`config.mk`:
```
export PLATFORM = asap7
export DESIGN_NAME = mem_port_arbiter
export DESIGN_NICKNAME = d
export VERILOG_FILES = /design/src/rtl/mem_port_arbiter.sv
export SDC_FILE = /design/constraint.sdc
export NUM_CORES = 1
export LEC_CHECK = 0
export ABC_CLOCK_PERIOD_IN_PS = 550
export CAP_MARGIN = 20
export CORE_MARGIN = 1
export CORE_UTILIZATION = 40
export CORNER = TC
export DETAILED_ROUTE_END_ITERATION = 6
export DONT_BUFFER_PORTS = 1
export PLACE_DENSITY = 0.56
export SYNTH_ARGS = -nofsm -noshare
export SYNTH_HDL_FRONTEND = slang
export SYNTH_SLANG_ARGS = --single-unit
```
`constraint.sdc`:
```
# times in ps, capacitances in fF
create_clock -name CLK -period 550 [get_ports CLK]
set_input_delay 55 -clock CLK [delete_from_list [all_inputs] [get_ports CLK]]
set_output_delay 55 -clock CLK [all_outputs]
set_load 2 [all_outputs]
```
`src/rtl/mem_port_arbiter.sv`:
```
// mem_port_arbiter: shares one main-memory port between an icache fill path
// and a dcache fill/write-back path. Each transaction is latched into holding
// registers at grant time, so requester inputs may change once a grant starts.
// A grant completes when main memory has asserted busy and then released it.
// Optional build macro ARB_ROUND_ROBIN_EN: on a tie, the requester that was
// not served last wins. When it is undefined, dcache always wins a tie.
module mem_port_arbiter #(
  parameter int unsigned ADDR_W = 28,
  parameter int unsigned LINE_W = 128
) (
  input  logic              CLK,
  input  logic              RESET_N,
  input  logic              I_MEM_READ,
  input  logic [ADDR_W-1:0] I_MEM_ADDRESS,
  output logic [LINE_W-1:0] I_MEM_READ_DATA,
  output logic              I_MEM_BUSY_WAIT,
  input  logic              D_MEM_READ,
  input  logic              D_MEM_WRITE,
  input  logic [ADDR_W-1:0] D_MEM_ADDRESS,
  input  logic [LINE_W-1:0] D_MEM_WRITE_DATA,
  output logic [LINE_W-1:0] D_MEM_READ_DATA,
  output logic              D_MEM_BUSY_WAIT,
  output logic              MAIN_MEM_READ,
  output logic              MAIN_MEM_WRITE,
  output logic [ADDR_W-1:0] MAIN_MEM_ADDRESS,
  output logic [LINE_W-1:0] MAIN_MEM_WRITE_DATA,
  input  logic [LINE_W-1:0] MAIN_MEM_READ_DATA,
  input  logic              MAIN_MEM_BUSY_WAIT
);

  typedef enum logic [2:0] {
    IDLE    = 3'd0,
    GRANT_I = 3'd1,
    GRANT_D = 3'd2,
    DONE_I  = 3'd3,
    DONE_D  = 3'd4
  } state_t;

  state_t            state_q;
  state_t            state_d;
  logic              i_req;
  logic              d_req;
  logic              pick_d;
  logic              grant_c;
  logic              complete_c;
  logic              seen_busy_q;
  logic              main_read_q;
  logic              main_write_q;
  logic [ADDR_W-1:0] main_addr_q;
  logic [LINE_W-1:0] main_wdata_q;
  logic [LINE_W-1:0] i_rdata_q;
  logic [LINE_W-1:0] d_rdata_q;

  assign i_req = I_MEM_READ;
  assign d_req = D_MEM_READ | D_MEM_WRITE;

`ifdef ARB_ROUND_ROBIN_EN
  logic last_d_q;

  // Tie goes to whichever requester was not granted most recently
  assign pick_d = d_req & (~i_req | ~last_d_q);

  // Remember the most recent winner; reset as if dcache was served last
  always_ff @(posedge CLK or negedge RESET_N) begin
    if (!RESET_N) begin
      last_d_q <= 1'b1;
    end else if (grant_c) begin
      last_d_q <= pick_d;
    end
  end
`else
  // Fixed priority: dcache wins any tie
  assign pick_d = d_req;
`endif

  // State register
  always_ff @(posedge CLK or negedge RESET_N) begin
    if (!RESET_N) begin
      state_q <= IDLE;
    end else begin
      state_q <= state_d;
    end
  end

  // Next-state logic
  always_comb begin
    state_d = state_q;
    case (state_q)
      IDLE:    if (i_req || d_req) state_d = pick_d ? GRANT_D : GRANT_I;
      GRANT_I: if (seen_busy_q && !MAIN_MEM_BUSY_WAIT) state_d = DONE_I;
      GRANT_D: if (seen_busy_q && !MAIN_MEM_BUSY_WAIT) state_d = DONE_D;
      DONE_I:  state_d = IDLE;
      DONE_D:  state_d = IDLE;
      default: state_d = IDLE;
    endcase
  end

  // Output and strobe logic; busy drops only in the requester's DONE cycle
  always_comb begin
    grant_c         = 1'b0;
    complete_c      = 1'b0;
    I_MEM_BUSY_WAIT = 1'b0;
    D_MEM_BUSY_WAIT = 1'b0;
    if (state_q == IDLE) begin
      grant_c = i_req | d_req;
    end
    if ((state_q == GRANT_I) || (state_q == GRANT_D)) begin
      complete_c = seen_busy_q & ~MAIN_MEM_BUSY_WAIT;
    end
    if (RESET_N) begin
      I_MEM_BUSY_WAIT = i_req & (state_q != DONE_I);
      D_MEM_BUSY_WAIT = d_req & (state_q != DONE_D);
    end
  end

  // Holding registers, busy tracking and read-data capture
  always_ff @(posedge CLK or negedge RESET_N) begin
    if (!RESET_N) begin
      seen_busy_q  <= 1'b0;
      main_read_q  <= 1'b0;
      main_write_q <= 1'b0;
      main_addr_q  <= '0;
      main_wdata_q <= '0;
      i_rdata_q    <= '0;
      d_rdata_q    <= '0;
    end else if (grant_c) begin
      seen_busy_q <= 1'b0;
      if (pick_d) begin
        main_read_q  <= D_MEM_READ & ~D_MEM_WRITE;
        main_write_q <= D_MEM_WRITE;
        main_addr_q  <= D_MEM_ADDRESS;
        main_wdata_q <= D_MEM_WRITE_DATA;
      end else begin
        main_read_q  <= 1'b1;
        main_write_q <= 1'b0;
        main_addr_q  <= I_MEM_ADDRESS;
        main_wdata_q <= '0;
      end
    end else if (complete_c) begin
      main_read_q  <= 1'b0;
      main_write_q <= 1'b0;
      if (state_q == GRANT_I) begin
        i_rdata_q <= MAIN_MEM_READ_DATA;
      end else if (main_read_q) begin
        d_rdata_q <= MAIN_MEM_READ_DATA;
      end
    end else if (((state_q == GRANT_I) || (state_q == GRANT_D)) && MAIN_MEM_BUSY_WAIT) begin
      seen_busy_q <= 1'b1;
    end
  end

  assign MAIN_MEM_READ       = main_read_q;
  assign MAIN_MEM_WRITE      = main_write_q;
  assign MAIN_MEM_ADDRESS    = main_addr_q;
  assign MAIN_MEM_WRITE_DATA = main_wdata_q;
  assign I_MEM_READ_DATA     = i_rdata_q;
  assign D_MEM_READ_DATA     = d_rdata_q;

endmodule

```
==> results of run 1 <==
==> logic make-up after synthesis <==
family,Yosys count,share of synthesized area
other cells,1,0.0001673
flops,418,0.6062
xor+xnor,1,0.0006135
simple gates,325,0.1094
buf+inv,547,0.1148
compound gates,451,0.1688
==> metal layers <==
layer / GRT usage / routed length (um) / up-vias
M1: - / - / 7458
M2: 0.2383 / 2447 / 11290
M3: 0.2146 / 3757 / 2222
M4: 0.06680 / 1303 / 457
M5: 0.04067 / 426 / 8
M6: 0.0005679 / 4 / 8
M7: 0 / 3 / -
==> how the worst min path moves through the flow <==
stage                               to  slack [ps]  depth (start not counted)
4_1_cts        MAIN_MEM_WRITE_DATA[83]         -38                          1
6_report           D_MEM_READ_DATA[50]           4                          3
3_5_place_dp       D_MEM_READ_DATA[51]          36                          0
2_1_floorplan       D_MEM_READ_DATA[0]          34                          0
3_3_place_gp       D_MEM_READ_DATA[51]          36                          0
5_1_grt            MAIN_MEM_ADDRESS[5]         0.6                          3
==> per-stage QoR <==
| stage | utilization | hold WS, ps |
|---|---|---|
| final | 0.5380 | 4.136 |
| after global routing | 0.5380 | 0.6147 |
| after detailed placement | 0.4290 | 36.48 |
| after global placement | 0.4290 | 35.96 |
| after floorplan | - | 33.84 |
| after CTS | 0.4974 | -37.96 |
==> worst max-delay path, delay by kind of cell <==
family | cells | cell delay, ps
compound gates | 1 | 93
buf+inv | 4 | 154
==> state kept, by name (all words and copies together), names as in the netlist <==
| signal | cells |
|---|---|
| MAIN_MEM_READ | 1 |
| MAIN_MEM_WRITE_DATA | 128 |
| MAIN_MEM_WRITE | 1 |
| I_MEM_READ_DATA | 128 |
| seen_busy_q | 1 |
| D_MEM_READ_DATA | 128 |
| state_q | 3 |
| MAIN_MEM_ADDRESS | 28 |
==> power by group <==
part	internal [W]	switching, W	total [W]	leakage, nW
Sequential	0.00141	0.000152	0.00156	74.8
Combinational	0.000701	0.000960	0.00166	143
Clock	0.000351	0.000330	0.000681	15.1
==> cells in the mapped netlist, types with 16 or more instances <==
cell                     instances
AO32x1_ASAP7_75t_R             129
BUFx2_ASAP7_75t_R               79
DFFASRHQNx1_ASAP7_75t_R        418
OR3x1_ASAP7_75t_R               28
INVx1_ASAP7_75t_R              415
AO21x1_ASAP7_75t_R             269
BUFx3_ASAP7_75t_R               24
AND3x1_ASAP7_75t_R             130
OR2x2_ASAP7_75t_R               29
OA21x2_ASAP7_75t_R              31
NOR2x1_ASAP7_75t_R             131
AO21x2_ASAP7_75t_R              16
BUFx6f_ASAP7_75t_R              25
==> final cells by class <==
cell class                 instances  area, um^2
tap                              236       6.882
fill                            3078       298.9
multi-input combinational        777       72.90
tie                              418       18.28
clock buffer                      32       8.923
timing repair buffer             838       63.07
sequential                       418       158.5
inverter                         417       18.30
clock inverter                    11       1.181
==> cell usage in the layout (no fill, tap or decap), types with 5 or more instances in the layout <==
master and n:
OA21x2_ASAP7_75t_R 31, AO32x1_ASAP7_75t_R 129, BUFx16f_ASAP7_75t_R 22, AO21x1_ASAP7_75t_R 269, TIEHIx1_ASAP7_75t_R 418, BUFx10_ASAP7_75t_R 7, NOR2x1_ASAP7_75t_R 131, OR2x2_ASAP7_75t_R 29
AND3x1_ASAP7_75t_R 130, AO21x2_ASAP7_75t_R 16, BUFx2_ASAP7_75t_R 820, INVx1_ASAP7_75t_R 414, BUFx8_ASAP7_75t_R 7, INVx3_ASAP7_75t_R 5, OR3x1_ASAP7_75t_R 28, BUFx3_ASAP7_75t_R 7
DFFASRHQNx1_ASAP7_75t_R 418
==> timing repair <==
item | 4_1_cts | 5_1_grt
hold buffers | 467 | 354
endpoints found under the hold margin | 648 | 415
setup buffers | 0 | 0
==> results summary, run 1 <==
The flip-flop cell with the highest count after synthesis is DFFASRHQNx1_ASAP7_75t_R. The H-tree depth came out at 1. Summing over every cut layer, the via total after detailed routing is 21.44k.

Summing all placed instances gives a cell area of ~280 um^2. The max-capacitance violation count came out at 0. The area share of the largest cell type after synthesis is 0.6062.

The leakage power summed over all cells came out at 232.3 nW. In this run, synthesis produced a sequential element count of 418. The routability-driven placement congestion ratio came out at 0.6029. STA classifies the critical path endpoint as a primary output.

The post-route minimum period came out at roughly 480 ps. The highest-delay cell along the critical path is OA211x2_ASAP7_75t_R. Clock tree synthesis inserted a total of 24 buffers. The overall global routing resource usage came out at 0.1128. In this design, the critical path's most frequently occurring cell is BUFx2_ASAP7_75t_R. The tree is rooted in a BUFx8_ASAP7_75t_R. The final instance area is 348.0 um^2. The async set-or-reset flop fraction in the synthesized netlist came out at 1.000. The height of the die is 27.56 um.

In this run, the number of DRC markers left after iteration 0 of detailed routing was 610. For the final routed database, the setup TNS stands at 0 ps. VDD sags by at most about 3700 uV. The worst setup path is of the input pin to primary output kind.

After synthesis the cells add up to 261.4 um^2. The number of slew-limit violations in the final report is 92. The number of nets with antenna violations after routing is 0. The routed length per instance is 2.524 um.

The required time at the endpoint of the critical path came out at approximately 500 ps. Along the worst path, the maximum fanout reaches about 150. The average instance area after synthesis is 0.1500 um^2.

The layout overhead on the synthesized area came out at 33.12%. The number of nets in the layout came out at 3212. The startpoint identified for the worst register-to-register timing path is state_q[1].

734 I/O pins were placed. The maximum number of pins on one net before global-route repair came out at 155. The number of buffers between clock root and the deepest sink came out at 3.

The number of diodes came out at 0. The final wirelength came out at 7.942 mm. The number of global-route vias before repair is 17.76k.

The critical path goes through BUFx2, BUFx2, BUFx8, BUFx24, OA211x2. The post-placement setup slack is approximately 190 ps. For this run, the slowest stage of the critical path takes slightly above 90 ps. The number of cells on the worst reg-to-reg path is 5. The final reports fail on max-slew violations.

The critical path starts at RESET_N. The pre-antenna-repair detailed-routing pass consisted of 4 iterations. At the later pin of the worst-skew pair, clock insertion delay measures roughly 95 ps. Measured against its own limit, the worst slew margin works out to -0.6590.

The worst clock skew is 9.057 ps. The detailed-route DRC error count is 0. The count of warnings emitted by yosys is 1.

After layout, the worst setup slack is 74.36 ps. The first-pass GRT wire length is 10.93 mm. In this run the worst setup path terminates at D_MEM_BUSY_WAIT. The gate count after technology mapping is ~1.7k. Derived from the worst setup path, the maximum achievable clock frequency is approximately 2100 MHz. The total power divided by cell area came out at 11200 mW/mm^2.

The slew at the pin closest to its max-slew limit came out at about 530 ps. For this design, the sink count on the clock tree is 418. The total overflow reported by the global router came out at 0. Of the cells placed in the final design, the portion with a size suffix greater than 1 is 0.3318. The final-report hold violation count came to 0. Data arrives at the worst endpoint at 421 ps. The largest total area in the synthesized netlist belongs to DFFASRHQNx1_ASAP7_75t_R.

The die is 27.56 um wide. The CTS tree is done. The worst reg-to-reg setup slack is approximately 130 ps. The post-route non-filler standard cell count came out at 3147. The flow ran to the end, but the final reports show violations.

The worst setup path is launched from an input pin. The overall power came out at 0.003899 W. In the routed layout, each cell is associated on average with a via count of 6.813.

The worst hold path belongs to the class input pin to async pin. The area of the core came out at about 650 um^2. Dividing the final minimum period by the clock period gives 0.8648. The endpoint of the lowest-slack register-to-register path is MAIN_MEM_WRITE_DATA[61]. For this configuration, the core starts out at a cell density of 0.4041. After clock tree synthesis, the clock-pin slew on the worst setup and hold paths is 17 ps. After synthesis, the cell types taking the most area are DFFASRHQNx1_ASAP7_75t_R (61%), AO21x1_ASAP7_75t_R (9.0%), INVx1_ASAP7_75t_R (6.9%), AO32x1_ASAP7_75t_R (5.8%), NOR2x1_ASAP7_75t_R (4.4%). The register area share after synthesis came out at 0.6062. The cell row count came out at 94. The number of failing setup endpoints in the final timing report came out at 0. The half-perimeter wire length of the detailed placement result came out at 5.072 mm. The floorplan step defined a die boundary enclosing 759.7 um^2. Setup repair after global routing left no endpoint under its margin. The number of input and output port buffers inserted came out at 0.

The number of placed instances with taps included came out at 2282. Counting distinct cell types in the post-synthesis netlist gives 25.
No activity file was read; power rests on OpenSTA's default activity.
==> inputs of run 2 (changes only) <==
CAP_MARGIN = not set   (was 20)
CTS_BUF_LIST = BUFx16f_ASAP7_75t_R   (was not set)
RECOVER_POWER = 50   (was not set)
==> run 2 against run 1 <==
Compared with the run above: the flow finishes with violations (max-capacitance violations, max-slew violations); power down 2.2%; flip-flop and latch count stayed put; final area is 6.8% lower; critical path type is now register to register; critical endpoint is now MAIN_MEM_WRITE_DATA[77].
==> results summary, run 2 (synthesis results as in run 1) <==
In this run, placement finished with an instance count of roughly 2.3k. The required time at the endpoint of the critical path is 618 ps. Setup repair after global routing left no endpoint under its margin. The net count of the finished layout is 2908. The highest achievable clock rate is 2391 MHz.

The endpoint arrival time on the critical path is 486 ps. The overall global routing resource usage came out at 0.1126. The worst clock skew came out at 8.346 ps.

The commonest non-fill, non-tap cell in the layout is BUFx2_ASAP7_75t_R. Leaving out fill and tap cells, the most frequent cells in the layout are BUFx2_ASAP7_75t_R (519), DFFASRHQNx1_ASAP7_75t_R (418), TIEHIx1_ASAP7_75t_R (418). The clock transition at the registers of the reported paths came out at about 17 ps. The total power divided by cell area came out at roughly 12000 mW/mm^2.

Summing over every cut layer, the via total after detailed routing is 19.75k. The cell row count came out at 94. The buffer type at the clock tree root is BUFx16f_ASAP7_75t_R. The floorplan die area came out at approximately 760 um^2.

The checks that failed: max-capacitance violations, max-slew violations. The number of failing setup endpoints in the final timing report came out at 0. At the end of routability-driven placement, the weighted congestion stood at ~0.6. In this run the worst setup path begins at state_q[1]. The count of fill cells added during filler insertion came out at 3299. The height of the die came out at roughly 28 um.

The setup TNS after final layout came out at 0 ps. For this design the static power due to leakage is 208.6 nW. TritonCTS built the clock tree. The worst setup path is captured at a register.

The number of nets with antenna violations after routing came out at 0. The final-report hold violation count came out at 0. The clock passes through at most 3 buffers. The clock insertion delay at the later pin of the skew report is 77 ps. The maximum number of pins on one net before global-route repair came out at 155.

Dividing the detail-routed via count by the number of cells gives 6.946. The initial standard-cell utilization of the core is 0.4041. The post-route non-filler standard cell count came out at 2843. The area of the core came out at roughly 650 um^2. The routed length per instance is 2.655 um. The critical path runs through a total of 5 cells. The startpoint type of the worst setup path is a register.

For this run, the detailed router's first-pass iteration total came to 4. The worst ir drop on vdd came out at 3433 uV. The final wirelength came out at 7.548 mm. The analysis attributes to net switching a power of 0.001412 W. In the routed design, unresolved DRC markers number 0. The number of buffers created by CTS is 24. Following the worst setup path forward leads to its endpoint at MAIN_MEM_WRITE_DATA[77]. The final instance area came out at 324.5 um^2. The origin of the critical flop-to-flop path is state_q[1]. In this run the tightest slew margin relative to its limit is -1.335. The total of hold buffers inserted after clock tree synthesis is 466. The first-pass GRT wire length is 10.92 mm.

The chip width came out at between 20 and 30 um. The area of placed instances came out at 277.5 um^2. The min-delay analysis places its worst path in the category input pin to register. Together, buffers and inverters on the worst path number 2. The clock sink count is 418. Of the total power, the clock network draws 0.172. Traced cell by cell, the critical path runs through AND3x4, OAI21x1, BUFx6f, AO32x1, BUFx2.

The setup path with the least slack is of type register to register. The worst-case reg-to-reg path depth is 5. The largest single stage delay on the critical path is 89 ps. Of the total power, the share spent switching nets is 0.3705. The post-route minimum period is 418.2 ps. The number of input and output port buffers inserted came out at 0. The flow ran to the end, but the final reports show violations.

Of the total power, registers draw 0.409. For this run, global-route usage on M4 was measured as 0.06746. The layout overhead on the synthesized area came out at 24.13%. The worst reg-to-reg setup slack came out at between 100 and 150 ps.

The total overflow reported by the global router is 0. The post-route clock period utilization came out at 0.7603. 734 I/O pins were placed. The M3 usage came out at 0.2120. The H-tree depth came out at 1. The number of slew-limit violations in the final report came to a little under 400. The global routing usage on M2 is 0.2376. The peak fanout along the critical path is 93. The half-perimeter wire length of the detailed placement result came out at 5.072 mm.

The internal power of the cells totals about 0.0024 W. The portion of total power attributed to combinational logic is 0.419. The slowest stage of the critical path is the DFFASRHQNx1_ASAP7_75t_R cell. The DRC marker count from the first detailed-route iteration is around 640. The buffer count from post-CTS setup fixing came out at 0. The slew at the pin closest to its max-slew limit came out at around 750 ps.

The layer flagged by global routing as most heavily used is M2. In this design, the largest share of critical-path delay is due to compound AO/OA/AOI/OAI gates. The ratio of cells with drive above 1 in the final layout is 0.2535. The max-capacitance violation count is 3.

In this run the critical register-to-register path is captured at MAIN_MEM_WRITE_DATA[77]. The number of diodes is 0. The number of global-route vias before repair came out at about 18k.
## run 2: cell count changes in the layout (fill, tap and decap cells not counted)
| cell | change |
|---|---|
| BUFx10_ASAP7_75t_R | -4 |
| BUFx24_ASAP7_75t_R | -2 |
| BUFx2_ASAP7_75t_R | -301 |
| BUFx16f_ASAP7_75t_R | +3 |
| INVx2_ASAP7_75t_R | +6 |
| BUFx8_ASAP7_75t_R | -7 |
| INVx1_ASAP7_75t_R | +1 |
## run 2: layer usage
layer	vias to the layer above	part of all wire	routed length [um]
M6	8	0.00079	6
M1	6850	-	-
M3	1916	0.45	3426
M5	10	0.065	493
M2	10510	0.31	2360
M4	451	0.17	1261
M7	-	0	0
## run 2: worst min-delay path by stage
stage                           start  slack [ps]                       to  cells past startpoint
2_1_floorplan                 RESET_N          34       D_MEM_READ_DATA[0]                      0
3_3_place_gp                  RESET_N          36      D_MEM_READ_DATA[51]                      0
3_5_place_dp                  RESET_N          36      D_MEM_READ_DATA[51]                      0
4_1_cts          D_MEM_WRITE_DATA[60]         -21  MAIN_MEM_WRITE_DATA[60]                      1
5_1_grt        MAIN_MEM_READ_DATA[33]         0.1      I_MEM_READ_DATA[33]                      2
6_report       MAIN_MEM_READ_DATA[33]           4      I_MEM_READ_DATA[33]                      2
## run 2: power groups by stage
stage                     clock network (W)  registers [W]  logic [W]
final                              0.000656        0.00156    0.00160
after floorplan                           0        0.00155    0.00114
after global placement                    0        0.00157    0.00127
after CTS                          0.000660        0.00155    0.00155
after detailed placement                  0        0.00157    0.00127
after global routing               0.000687        0.00157    0.00166
## run 2: worst reg2reg max path: cells and delay by family, from the launching register on
family,cells,stage delay [ps]
flip-flops,1,89
AND/OR/NAND/NOR,1,64
buffers and inverters,2,76
AO/OA/AOI/OAI,2,179
## run 2: layout make-up
type,instances,area [um^2],share of cell area
Tap cell,236,6.882,0.02121
Tie cell,418,18.28,0.05634
Clock buffer,25,8.019,0.02471
Multi-Input combinational cell,777,72.90,0.2247
Inverter,417,18.28,0.05634
Sequential cell,418,158.5,0.4883
Clock inverter,18,1.589,0.004898
Timing Repair Buffer,534,40.08,0.1235
## run 2: stage by stage
step                      power, W    util  hold WS (ps)  setup slack (ps)
after floorplan           0.002687       -         33.84             299.1
after global placement    0.002837  0.4290         35.96             195.1
after detailed placement  0.002846  0.4290         36.48             190.0
after CTS                 0.003765  0.4965        -20.72             165.2
after global routing      0.003926  0.5016        0.1015             121.5
final                     0.003813  0.5016         4.284             131.8
==> inputs of run 3 (changes only) <==
ABC_CLOCK_PERIOD_IN_PS = 399   (was 550)
clock period = 399 ps   (was 550 ps; I/O delays follow)
==> run 3 against run 2 <==
Compared with the run above: the flow still finishes with violations (max-capacitance violations, max-slew violations); maximum frequency grew 14%; clock skew increased by 1.6 ps; clock power is 37% higher; largest cell class unchanged.
==> results summary, run 3 (synthesis results as in run 1) <==
The startpoint type of the worst setup path is a register. The H-tree depth is 1. The I/O pin count came out at 734. The final reports fail on max-capacitance violations, max-slew violations. The final wirelength is ~7.9 mm. The highest achievable clock rate is roughly 2700 MHz. The number of nets in the layout is around 3.2k. The number of global-route vias before repair is 18.07k. Setup repair after global routing left no endpoint under its margin. The max-capacitance violation count is 2.

The initial standard-cell utilization of the core is 0.4041. The total power divided by cell area is 15430 mW/mm^2. The layout overhead on the synthesized area came out at 32.06%. The routed length per instance came out at 2.546 um. The post-placement setup slack is roughly 82 ps.

The number of slew-limit violations in the final report was 259. The area of the core came out at 646.9 um^2. The ratio of cells with drive above 1 in the final layout came out at 0.3254. The endpoint arrival time on the critical path is 436 ps.

After detailed routing, the number of remaining DRC violations is 0. Port buffering added 0 buffers. The commonest non-fill, non-tap cell in the layout is BUFx2_ASAP7_75t_R. The overall global routing resource usage is 0.1129. The setup path with the least slack is of type register to register. The worst clock skew came out at between 9 and 10 ps. TritonCTS built the clock tree. The clock insertion delay at the later pin of the skew report came out at 80 ps.

Entering global routing, the biggest net connects 155 pins. The worst reg-to-reg setup slack came out at around 32 ps. 0 antenna diodes ended up in the layout. The number of buffers created by CTS is 24. The routability-driven placement congestion ratio came out at 0.6068. The number of placed instances with taps included came out at approximately 2.3k.

After global routing the overflow that remains totals 0. After floorplanning, the core was divided into 94 placement rows. After detailed placement, the total cell area comes to 278.8 um^2.

The library cells used most frequently in the layout, excluding fill and tap cells, are BUFx2_ASAP7_75t_R (789), DFFASRHQNx1_ASAP7_75t_R (418), TIEHIx1_ASAP7_75t_R (418). The portion of total power attributed to combinational logic came out at 0.427. For this design the total switching power over the nets is between 0.0015 and 0.002 W. The height of the die came out at 27.56 um. The setup TNS after final layout is 0 ps. The wire length on M4 is 1.315 mm. The switching portion of total power is 0.3715.

The tree is rooted in a BUFx16f_ASAP7_75t_R. The flow ran to the end, but the final reports show violations. The slew at the pin closest to its max-slew limit is ~560 ps.

Dividing the detail-routed via count by the number of cells gives 6.848. Of the total power, registers draw 0.404. STA classifies the critical path endpoint as a register.

In the finished design, the share of the clock period the worst path needs comes to 0.9199. The worst path meets setup with 31.95 ps of slack. Detailed placement finished with a half-perimeter wire length of 5.154 mm. The number of detailed-routing iterations run before antenna repair is 4. The peak fanout along the critical path came out at 128.

The number of nets with antenna violations after routing came out at 0. The final-report hold violation count is 0. The DRC marker count from the first detailed-route iteration came out at 813. The total number of vias is approximately 21k. The worst ir drop on vdd is 5123 uV.

The tightest min-delay check is of the input pin to register type. The required time at the endpoint of the critical path is 468 ps. The highest-delay cell along the critical path is DFFASRHQNx1_ASAP7_75t_R. The post-route non-filler standard cell count is roughly 3.1k. The routed length on M3 came out at 3.721 mm. Counting I/O delays and the setup requirement, the final critical path takes 367.1 ps. The longest clock path from root to sink contains 3 buffers. The first-pass GRT wire length came out at approximately 11 mm. The floorplan step set the die width to 27.56 um. The delay of the slowest critical-path stage is slightly below 90 ps. The worst max-slew margin expressed relative to the limit came out at -0.7443.

The critical path goes through AND3x4, BUFx6f, AO32x1, BUFx2. For this design the static power due to leakage is about 230 nW. The fraction of power consumed by the clock network is 0.168.

Once layout is complete, the utilization of the core stands at 0.5337. The number of failing setup endpoints in the final timing report is 0. After clock tree synthesis, the clock-pin slew on the worst setup and hold paths is 16 ps.

The length of routed wiring on M2 is 2.464 mm. Internal power comes to 0.003347 W. The final instance area is 345.2 um^2.

The die covers 759.7 um^2. The buffer count from post-CTS setup fixing came out at 0. The total of hold buffers inserted after clock tree synthesis is 467. The clock drives 418 sinks.
==> run 3: cell types whose count changed in the layout (fill, tap and decap cells not counted), sizes merged <==
cell  delta
BUF    +279
==> run 3: layout make-up <==
type	count	area, um^2
clock inverters	18	1.458
tie cells	418	18.28
inverters	417	18.28
flip-flops and latches	418	158.5
fillers	3087	301.7
multi-input cells	777	72.90
clock buffers	25	8.019
well taps	236	6.882
repair buffers	813	60.93
==> run 3: routing by layer <==
layer / up-vias / global-route usage
M1: 7408 / -
M2: 11340 / 0.2372
M3: 2166 / 0.2119
M4: 459 / 0.07316
M5: 4 / 0.03999
M6: 2 / 0
M7: - / 0
==> run 3: worst paths after layout <==
check	startpoint	end	cells past startpoint
hold reg to reg	seen_busy_q	seen_busy_q	2
hold / removal	D_MEM_WRITE_DATA[5]	MAIN_MEM_WRITE_DATA[5]	3
max in group asynchronous	RESET_N	D_MEM_READ_DATA[117]	4
setup reg to reg	state_q[1]	MAIN_MEM_WRITE_DATA[55]	4
min in group asynchronous	RESET_N	D_MEM_READ_DATA[51]	3
setup / recovery	state_q[1]	MAIN_MEM_WRITE_DATA[55]	4
==> run 3: power groups by stage <==
stage / sequential, W / clock (W) / combinational (W)
3_5_place_dp: 0.00217 / 0 / 0.00177
3_3_place_gp: 0.00217 / 0 / 0.00176
6_report: 0.00215 / 0.000897 / 0.00228
5_1_grt: 0.00217 / 0.000939 / 0.00237
4_1_cts: 0.00214 / 0.000903 / 0.00214
2_1_floorplan: 0.00214 / 0 / 0.00157
==> run 3: per-stage QoR <==
stage / power [W] / hold WS [ps]
6_report: 0.005326 / 0.5055
5_1_grt: 0.005482 / -0.8575
4_1_cts: 0.005191 / -35.85
3_5_place_dp: 0.003939 / 21.75
3_3_place_gp: 0.003929 / 20.82
2_1_floorplan: 0.003704 / 18.74
==> run 3: worst max-delay path, delay by kind of cell (launching register included) <==
family	cells	cell delay (ps)
simple gates	1	47
flops	1	89
buf+inv	2	50
compound gates	1	77
